$ cat src/rtl/ps2_rx_frame.sv
// rtl/ps2_rx_frame.sv - host-side PS/2 device-to-host frame receiver with glitch filter and timeout
// Optional odd-parity checking enabled by defining PS2_RX_PARITY_CHECK_EN.
module ps2_rx_frame #(
   parameter int FILTER_LEN     = 8,
   parameter int TIMEOUT_CYCLES = 10000
) (
   input  logic       clk,
   input  logic       rst,
   input  logic       ps2_c,
   input  logic       ps2_d,
   input  logic       rx_en,
   output logic [7:0] dout,
   output logic       rx_done,
   output logic       rx_idle,
   output logic       frame_err,
   output logic       parity_err
);

   localparam int TCNT_W = $clog2(TIMEOUT_CYCLES);
   localparam logic [TCNT_W-1:0] TCNT_MAX = TCNT_W'(TIMEOUT_CYCLES - 1);

   typedef enum logic [1:0] {IDLE, DATA, PARITY, STOP} state_t;

   state_t                  state_q, state_d;
   logic                    c_s1, c_s2, d_s1, d_s2;
   logic [FILTER_LEN-1:0]   c_filt, d_dly;
   logic                    c_f;
   logic                    fall_edge, d_bit;
   logic [2:0]              bitcnt_q;
   logic [7:0]              shreg_q, dout_q;
   logic [TCNT_W-1:0]       tcnt_q;
   logic                    done_q, ferr_q;
   logic                    shift_en, clr_cnt, set_done, set_ferr;
`ifdef PS2_RX_PARITY_CHECK_EN
   logic                    par_q, perr_q, store_par, set_perr;
`endif

   // Data is delayed by the same depth as the clock filter so it lines up with the edge.
   always_ff @(posedge clk) begin
      if (!rst) begin
         c_s1   <= 1'b1;
         c_s2   <= 1'b1;
         d_s1   <= 1'b1;
         d_s2   <= 1'b1;
         c_filt <= '1;
         d_dly  <= '1;
         c_f    <= 1'b1;
      end else begin
         c_s1   <= ps2_c;
         c_s2   <= c_s1;
         d_s1   <= ps2_d;
         d_s2   <= d_s1;
         c_filt <= {c_filt[FILTER_LEN-2:0], c_s2};
         d_dly  <= {d_dly[FILTER_LEN-2:0], d_s2};
         if (&c_filt)
            c_f <= 1'b1;
         else if (~|c_filt)
            c_f <= 1'b0;
      end
   end

   assign fall_edge = c_f & ~|c_filt;
   assign d_bit     = d_dly[FILTER_LEN-1];

   always_comb begin
      state_d  = state_q;
      shift_en = 1'b0;
      clr_cnt  = 1'b0;
      set_done = 1'b0;
      set_ferr = 1'b0;
`ifdef PS2_RX_PARITY_CHECK_EN
      store_par = 1'b0;
      set_perr  = 1'b0;
`endif
      if (!rx_en) begin
         state_d = IDLE;
      end else if (state_q != IDLE && !fall_edge && tcnt_q == TCNT_MAX) begin
         state_d  = IDLE;
         set_ferr = 1'b1;
      end else if (fall_edge) begin
         case (state_q)
            IDLE: begin
               if (!d_bit) begin
                  state_d = DATA;
                  clr_cnt = 1'b1;
               end
            end
            DATA: begin
               shift_en = 1'b1;
               if (bitcnt_q == 3'd7)
                  state_d = PARITY;
            end
            PARITY: begin
`ifdef PS2_RX_PARITY_CHECK_EN
               store_par = 1'b1;
`endif
               state_d = STOP;
            end
            STOP: begin
               // A bad stop bit takes precedence over a parity mismatch.
               state_d = IDLE;
               if (!d_bit)
                  set_ferr = 1'b1;
`ifdef PS2_RX_PARITY_CHECK_EN
               else if (!(^{shreg_q, par_q}))
                  set_perr = 1'b1;
`endif
               else
                  set_done = 1'b1;
            end
            default: state_d = IDLE;
         endcase
      end
   end

   always_ff @(posedge clk) begin
      if (!rst) begin
         state_q  <= IDLE;
         bitcnt_q <= 3'd0;
         shreg_q  <= 8'h00;
         dout_q   <= 8'h00;
         tcnt_q   <= '0;
         done_q   <= 1'b0;
         ferr_q   <= 1'b0;
      end else begin
         state_q <= state_d;
         done_q  <= set_done;
         ferr_q  <= set_ferr;
         if (clr_cnt)
            bitcnt_q <= 3'd0;
         else if (shift_en)
            bitcnt_q <= bitcnt_q + 3'd1;
         if (shift_en)
            shreg_q <= {d_bit, shreg_q[7:1]};
         if (set_done)
            dout_q <= shreg_q;
         if (state_q == IDLE || fall_edge)
            tcnt_q <= '0;
         else
            tcnt_q <= tcnt_q + TCNT_W'(1);
      end
   end

`ifdef PS2_RX_PARITY_CHECK_EN
   always_ff @(posedge clk) begin
      if (!rst) begin
         par_q  <= 1'b0;
         perr_q <= 1'b0;
      end else begin
         perr_q <= set_perr;
         if (store_par)
            par_q <= d_bit;
      end
   end
   assign parity_err = perr_q;
`else
   assign parity_err = 1'b0;
`endif

   assign dout      = dout_q;
   assign rx_done   = done_q;
   assign frame_err = ferr_q;
   assign rx_idle   = (state_q == IDLE);

endmodule
$ cat config.mk
export PLATFORM = asap7
export DESIGN_NAME = ps2_rx_frame
export DESIGN_NICKNAME = d
export VERILOG_FILES = /design/src/rtl/ps2_rx_frame.sv
export SDC_FILE = /design/constraint.sdc
export NUM_CORES = 1
export LEC_CHECK = 0
export ABC_CLOCK_PERIOD_IN_PS = 330
export BUFFER_PORTS_ARGS = -buffer_cell BUFx4_ASAP7_75t_R
export CAP_MARGIN = 25
export CORE_UTILIZATION = 43
export CORNER = BC
export CTS_BUF_LIST = BUFx4_ASAP7_75t_R BUFx8_ASAP7_75t_R
export CTS_CLUSTER_SIZE = 30
export DETAILED_ROUTE_END_ITERATION = 16
export GPL_TIMING_DRIVEN = 0
export PLACE_DENSITY_LB_ADDON = 0.3
export SKIP_CTS_REPAIR_TIMING = 1
export SYNTH_ARGS = -nofsm -noshare
export SYNTH_HDL_FRONTEND = slang
export SYNTH_SLANG_ARGS = --single-unit
$ cat constraint.sdc
# times in ps, capacitances in fF
create_clock -name clk -period 330 [get_ports clk]
set_clock_uncertainty 10 [all_clocks]
set_input_delay 49.5 -clock clk [delete_from_list [all_inputs] [get_ports clk]]
set_output_delay 49.5 -clock clk [all_outputs]
set_load 5 [all_outputs]
==> results.txt, run 1 <==
The run finished with clean final reports. The number of antenna repair diodes came out at 0. The area growth from synthesis to layout is 15.3%. The floorplan die area is 117 sq um. The area fraction in and, or, nand and nor cells after synthesis is 0.274. After detailed routing, the average wire length per cell comes to 1.39 um.

The M3 layer wire length in the routed design is 215 um. The largest individual stage delay along the critical path comes from the cell DFFHQNx1. The async set or reset register ratio after synthesis came out at 0. Traced cell by cell, the critical path runs through BUFx2 > AND2x2 > BUFx4. Setup repair after global routing left no endpoint under its margin. The switching share of power came out at 0.255. Headroom to the max-slew limit came out at 0.871. The fraction of post-synthesis cell area in the top cell type by area came out at 0.507.

The via density per instance came out at 5.99. The DRC violation total after the first TritonRoute iteration came out at 49. The instance area after placement is 36.8 sq um. The tool flagged a number of max-cap violations equal to 0. In this run the power spent charging and discharging nets is 0.000124 W.

After routing the design area is 38.5 sq um. The total overflow left after global routing is 0. The nature of the critical path endpoint is an output port. The number of pins with negative max-slew slack in the final report is 0. Synthesis instantiated 26 different standard cells from the library. The clock latency on the worst-skew pair is 46 ps.

The final count of negative-setup-slack endpoints came out at 0. The wire length after detailed routing came out at 468 um. The number of nets in the synthesized netlist is 246. Once detail routing completed, the nets flagged for antenna violations numbered 0. The routability congestion estimate came out at 0.499. The timing-limited maximum frequency came out at 4730 MHz. The synthesized design spends more area on one cell type than any other, namely DFFHQNx1. The number of cell instances on the worst register-to-register path came out at 5.

The wire length the detailed router placed on M2 is 205 um. TritonCTS built the clock tree. The synthesized flop and latch total came out at 58. In this design, the stage delay of the slowest critical-path cell is 37 ps. The M4 layer wire length in the routed design came out at 30 um.

The maximum number of pins on one net before global-route repair came out at 13. The count of filler cells inserted in the layout came out at 395. The cell row count is 32.

The area of the core is 75.6 sq um. The vertical die dimension came out at 10.8 um. After synthesis, the largest family of logic cells by area is simple AND/OR/NAND/NOR gates. The share of total power dissipated in the clock network is 0.432. The fraction of layout cells with a size suffix above 1 came out at 0.305.

The number of detailed-routing iterations run before antenna repair is 4. The via count of the first global-routing pass came out at 1851. For this run, the leading register cell type out of synthesis is DFFHQNx1. The sequential cell area fraction in the yosys report is 0.507. The cell count after synthesis is 241.

The number of buffers on the longest clock path came out at 2. In this run, CTS created clock tree buffers numbering 9. In this run the tool buffered the top-level ports with 15 buffer cells. The total count of hold-check failures in the final report came to 0.

In this run the number of H-tree levels came out at 3. The maximum fanout encountered on the critical timing path is 10. The tightest min-delay check is of the in -> reg type. The shortest period the worst path allows came out at 211 ps. The hold path depth is 2. The worst setup path is launched from a flip-flop. Across every metal layer, demand over resource in global routing totals 0.0541. The arrival time at the worst endpoint is 152 ps.

The worst-case IR drop observed on VDD is 0.00265 V. The total number of yosys warnings is 1. The library cells used most frequently in the layout, excluding fill and tap cells, are DFFHQNx1, NAND2x1, INVx1, BUFx4, OA211x2.

The root buffer cell chosen for the clock tree is BUFx4. The worst setup path category is reg -> out. The post-route fraction of the period consumed by the critical path is 0.640.

The required time reported for the critical path endpoint came out at 271 ps. Power spread over the standard cell area amounts to 12600 nW/um^2. The post-CTS clock slew at the launch and capture registers of the worst setup and hold paths came out at 17 ps. The total internal power is 0.000362 W.

The share of total power dissipated in sequential elements is 0.547. The initial cell density of the core is 0.442. The final-layout setup total negative slack came out at 0 ps. Of the total synthesized cell area, the portion taken by full adders, half adders and majority gates is 0. Yosys attributes the largest share of cell area to DFFHQNx1, NAND2x1, OA211x2.

The logic gate share of total power came out at 0.020. The routed layout has 2013 vias. The global-route wire length before repair came out at 789 um. The worst-margin pin slew is 41.4 ps. The half-perimeter wire length after detailed placement came out at 334 um. 17 I/O pins were placed. The detailed-route DRC error count came out at 0. The width of the chip came out at 10.8 um. The post-synthesis instance area is 33.4 sq um. CTS saw 58 sinks. The leakage dissipation is 24.6 nW. The average size of a mapped cell came out at 0.139 sq um. The complex-gate fraction of the synthesized area is 0.137. The library cell used most frequently in the layout, excluding fill and tap cells, is DFFHQNx1. In the final design database the tool counted 272 nets. The area share of xor/xnor cells in the synthesized design came out at 0.0144.
[final cells by class]
cell class                 count  area, sq um  area share
tap                           64         1.87      0.0485
timing repair buffer          15         1.53      0.0398
multi-input combinational    142         14.2       0.369
tie                            1       0.0437     0.00114
inverter                      28         1.22      0.0318
clock buffer                  10         1.09      0.0284
sequential                    58         16.9       0.439
clock inverter                 6        0.612      0.0159
buffer                        12        0.991      0.0258
[critical path: cells and delay by family, from the launching register on]
family	cells	cell delay, ps
flops	1	36
simple gates	1	22
buf+inv	2	46
[state kept, by name, indices dropped and copies added, names as in the netlist]
register	count
c_filt	8
d_dly	8
shreg_q	8
tcnt_q	14
d_s1	1
c_s1	1
bitcnt_q	3
frame_err	1
d_s2	1
c_s2	1
c_f	1
rx_done	1
dout	8
state_q	2
[layer usage]
layer,share of wire,global-route usage
M2,0.44,0.117
M3,0.46,0.0975
M4,0.064,0.0228
M5,0.032,0.0296
M6,0,0
M7,0,0
[final timing paths]
kind / slack [ps] / start / to
setup reg to reg: 132 / tcnt_q[0] / frame_err
hold reg to reg: 18 / d_s2 / d_dly[0]
hold / removal: 12 / ps2_d / d_s1
setup / recovery: 119 / state_q[1] / rx_idle
[logic make-up (layout without fill, tap and decap cells)]
| group | Yosys count | count (layout) |
|---|---|---|
| AOI/OAI and AO/OA | 42 | 42 |
| and+or+nand+nor | 97 | 97 |
| DFF | 58 | 58 |
| buffers and inverters | 40 | 71 |
| xor gates and xnor gates | 3 | 3 |
| other | 1 | 1 |
[power by group through the flow]
stage	registers, W	clock network (W)	logic (W)
final	0.000266	0.000210	0.00000982
after global routing	0.000265	0.000222	0.0000103
after CTS	0.000266	0.000213	0.00000997
after detailed placement	0.000276	0	0.00000996
after global placement	0.000276	0	0.00000987
after floorplan	0.000276	0	0.00000695
[through the flow]
stage | hold slack [ps] | total power, W | std cells | worst slack, ps | utilization
finish | 11.9 | 0.000485 | 336 | 119 | 0.509
global route | 9.01 | 0.000497 | 336 | 113 | 0.509
floorplan | 20.4 | 0.000283 | 241 | 140 | -
detailed placement | 20.6 | 0.000286 | 320 | 133 | 0.487
global placement | 20.6 | 0.000286 | 320 | 132 | 0.487
CTS | 10.7 | 0.000488 | 336 | 117 | 0.509
[cells in the mapped netlist, drive strengths merged, types with 2 or more instances]
| library cell | count |
|---|---|
| BUF | 12 |
| OA21 | 2 |
| OR3 | 9 |
| AO21 | 12 |
| OA211 | 19 |
| OR5 | 2 |
| DFFHQN | 58 |
| OAI21 | 5 |
| AND4 | 5 |
| XOR2 | 2 |
| AND2 | 8 |
| AND3 | 17 |
| OR4 | 10 |
| AOI21 | 3 |
| OR2 | 4 |
| NAND2 | 39 |
| INV | 28 |
(Power assumes the default switching activity.)
==> run 2, diff against run 1 <==
ABC_AREA = 1   (was not set)
ABC_CLOCK_PERIOD_IN_PS = 193   (was 330)
clock period = 193 ps   (was 330 ps; I/O delays follow)
==> run 2 against run 1 <==
Utilization increased by 0.33 points; first-iteration DRC count up 29%; sequential cell count unchanged; synthesized cell count increased by 23%; combinational power rose to 2.7 times the previous value; synthesized area is 22% higher; clock power is 69% higher; register-to-register slack worse by 120 ps; critical endpoint is now shreg_q[2]; largest cell class is now multi-input combinational cells; largest power group unchanged.
==> results.txt, run 2 <==
The run finished with clean final reports. By area the synthesized netlist is led by DFFHQNx1, NAND3x1, NAND2x1. The floorplan die area came out at 137 sq um (+18%).

The area of the core was 91.3 sq um (+21%). The normalized max-slew margin came out at 0.737 (-0.134). The combined flip-flop and latch cell area is 17.0 sq um (+0.43%). The number of detailed-routing iterations run before antenna repair is 2 (-2). In this run the worst hold path is classified as in -> reg.

The fraction of layout cells with a size suffix above 1 is 0.263 (-0.0418). The peak supply drop is 0.00445 V (+68%). The area occupied by multi-input gates came out at 20.6 sq um (+45%). In the synthesized netlist the dominant register cell turns out to be DFFHQNx1. The commonest cells after synthesis are DFFHQNx1, INVx1, NAND2x1. The number of vias after detailed routing is 2279 (+13%).

The number of nets in the synthesized netlist came out at 302 (+23%). The via density per instance is 5.59 (-6.8%). The number of buffers on the longest clock path was 2 (unchanged). The total number of yosys warnings came out at 1 (unchanged). The post-synthesis instance area is 40.6 sq um (+22%). TritonCTS built the clock tree. The M4 layer wire length in the routed design is 23 um (-23%). The number of antenna repair diodes is 0 (unchanged).

The detailed-route DRC error count was 0 (unchanged). The final net count came out at 338 (+24%). The wire length after detailed routing came out at 525 um (+12%). The arrival time at the worst endpoint is 209 ps (+57 ps). The vertical die dimension is 11.7 um (+8.4%). The worst register-to-register path begins at c_filt[4]. The total number of clock tree sinks is 58 (unchanged). The area growth from synthesis to layout was 15.2% (about the same). The cell count after synthesis came out at 297 (+23%). The required time reported for the critical path endpoint is 216 ps (-55 ps). The total count of hold-check failures in the final report was 0 (unchanged). The average size of a mapped cell came to 0.137 sq um (-1.2%). The number of placed I/O pins was 17 (unchanged). The sequential cell area fraction in the yosys report came out at 0.416 (-0.0903). In this run the critical register-to-register path is captured at shreg_q[2]. The final-layout setup total negative slack came out at 0 ps (unchanged). The half-perimeter wire length after detailed placement is 389 um (+17%). The cell taking the most area after synthesis is DFFHQNx1.

The power per unit of standard cell area is 17900 nW/um^2 (+42%). The async set or reset register ratio after synthesis is 0 (unchanged). The wire length the detailed router placed on M2 came out at 227 um (+11%). The via count of the first global-routing pass is 2253 (+22%). The overflow left after global routing is 0 (unchanged).

The number of buffers added by the clock tree synthesis step is 9 (unchanged). The post-CTS clock slew at the launch and capture registers of the worst setup and hold paths is 16 ps (about the same). The quantity of I/O buffers inserted on ports was 14 (-1).

The shortest period the worst path allows is 186 ps. The number of pins with negative max-slew slack in the final report came out at 0 (unchanged). The cell row count is 35 (+9.4%). The critical path in this run is classified as reg -> reg. The M3 layer wire length in the routed design is 255 um (+19%). The final count of negative-setup-slack endpoints is 0 (unchanged). The maximum fanout encountered on the critical timing path was 10 (unchanged). The initial cell density of the core is 0.445 (+0.00311). The maximum number of pins on one net before global-route repair came to 11 (-2). The global routing usage summed across all routing layers came out at 0.0538 (-0.000274). The max capacitance violation total came out at 0 (unchanged). The routability congestion estimate is 0.537 (+7.7%). The synthesized flop and latch total came out at 58 (unchanged).

Setup repair after global routing could not meet its margin everywhere. The worst hold path begins at ps2_c. The worst-margin pin slew came out at 84.3 ps (+42.8 ps).

The hold path depth was 3 (+1). The most frequent standard cell in the layout excluding fill and tap cells is DFFHQNx1. The total power of the final layout came out at 0.000837 W (+72%). The count of filler cells inserted in the layout was 471 (+19%).

The DRC violation total after the first TritonRoute iteration is 63 (+29%). The reg2reg setup slack was 7 ps (-125 ps). The leading cell type by number of instances after synthesis is DFFHQNx1. The worst setup path is launched from a flip-flop.

The highest metal layer with signal wires is M5. The sink of the worst hold path is c_s1. The leakage dissipation came out at 28.7 nW (+17%). The global-route wire length before repair came to 953 um (+21%). The fraction of post-synthesis cell area in the top cell type by area came out at 0.416 (-0.0903). Of the available clock period, the critical path in the final layout requires 0.963. Counting flops per register, the top entry is tcnt_q.

The average wire length per cell after detail routing is 1.29 um (-7.6%). The unique cell type count in the Yosys netlist is 28 (+7.7%). The number of cell instances on the worst register-to-register path is 8 (+3). The clock latency on the worst-skew pair came out at 45 ps (about the same).

The width of the chip was 11.7 um (+8.4%). The number of levels the H-tree was split into was 3 (unchanged). The post-route antenna net violation count is 0 (unchanged). The number of flip-flops under the largest register name was 14 (unchanged). In the layout the commonest cells are DFFHQNx1, INVx1, NAND2x1, OAI21x1. The clock tree root buffer cell is BUFx4. STA classifies the critical path endpoint as a flip-flop. Timing would allow up to 5380 MHz.
[run 2: changes by cell type in the layout (fill, tap and decap cells not counted), moves of 8 or more]
cell,before,now
INVx1,28,44
OA211x2,19,0
AND3x1,17,8
OAI21x1,5,25
AOI21x1,3,24
NAND3x1,1,24
OR3x1,9,0
OR4x1,10,2
NAND2x2,0,8
NOR2x1,0,22
AO21x1,12,3
[run 2: worst max-delay path by stage]
stage	start	endpoint	slack (ps)
3_3_place_gp	c_filt[0]	bitcnt_q[2]	-4
2_1_floorplan	c_filt[6]	bitcnt_q[2]	6
4_1_cts	c_filt[0]	shreg_q[2]	-7
6_report	c_filt[4]	shreg_q[2]	7
3_5_place_dp	c_filt[0]	bitcnt_q[2]	-5
5_1_grt	c_filt[4]	shreg_q[3]	-0.6
[run 2: routing by layer]
layer  track usage  vias to the layer above
M6               0                        0
M2           0.118                     1189
M3           0.104                       60
M4          0.0176                       23
M1               -                     1007
M7               0                        -
M5          0.0250                        0
[run 2: cell type report]
| class | count | area share |
|---|---|---|
| Clock inverter | 4 | 0.00654 |
| Sequential cell | 58 | 0.363 |
| Clock buffer | 12 | 0.0293 |
| Buffer | 13 | 0.0237 |
| Inverter | 45 | 0.0424 |
| Multi-Input combinational cell | 180 | 0.441 |
| Tap cell | 70 | 0.0436 |
| Timing Repair Buffer | 25 | 0.0498 |
| Tie cell | 1 | 0.000934 |
[run 2: cells by family (layout without fill, tap and decap cells)]
kind of cell / count (synthesis) / in the layout / synth area share
compound gates: 53 / 53 / 0.151
xor+xnor: 6 / 6 / 0.0237
buf+inv: 58 / 99 / 0.0761
simple gates: 121 / 121 / 0.332
flops: 58 / 58 / 0.416
other cells: 1 / 1 / 0.00108
[run 2: metrics by stage]
| step | cells | cell area, sq um | util | setup slack [ps] | hold WS [ps] |
|---|---|---|---|---|---|
| after floorplan | 297 | 40.6 | - | 6.06 | 19.6 |
| after global placement | 381 | 44.1 | 0.483 | -3.58 | 20.5 |
| after detailed placement | 381 | 44.1 | 0.483 | -4.78 | 20.7 |
| after CTS | 397 | 45.8 | 0.501 | -6.70 | -8.46 |
| after global routing | 408 | 46.8 | 0.513 | -0.591 | 1.77 |
| final | 408 | 46.8 | 0.513 | 7.17 | 4.47 |
[run 2: critical path: stages, from the launching register on]
cell and delay, ps:
DFFHQNx2 53, NAND2x2 13, NOR2x2 10, NAND2x2 15
NOR2x2 17, NAND2x2 14, BUFx6f 19, OAI21x1 9
AOI21x1 9
[run 2: power breakdown]
group,switching [W],internal (W)
Combinational,0.0000176,0.00000858
Clock,0.000174,0.000180
Sequential,0.00000173,0.000454
Total,0.000194,0.000643
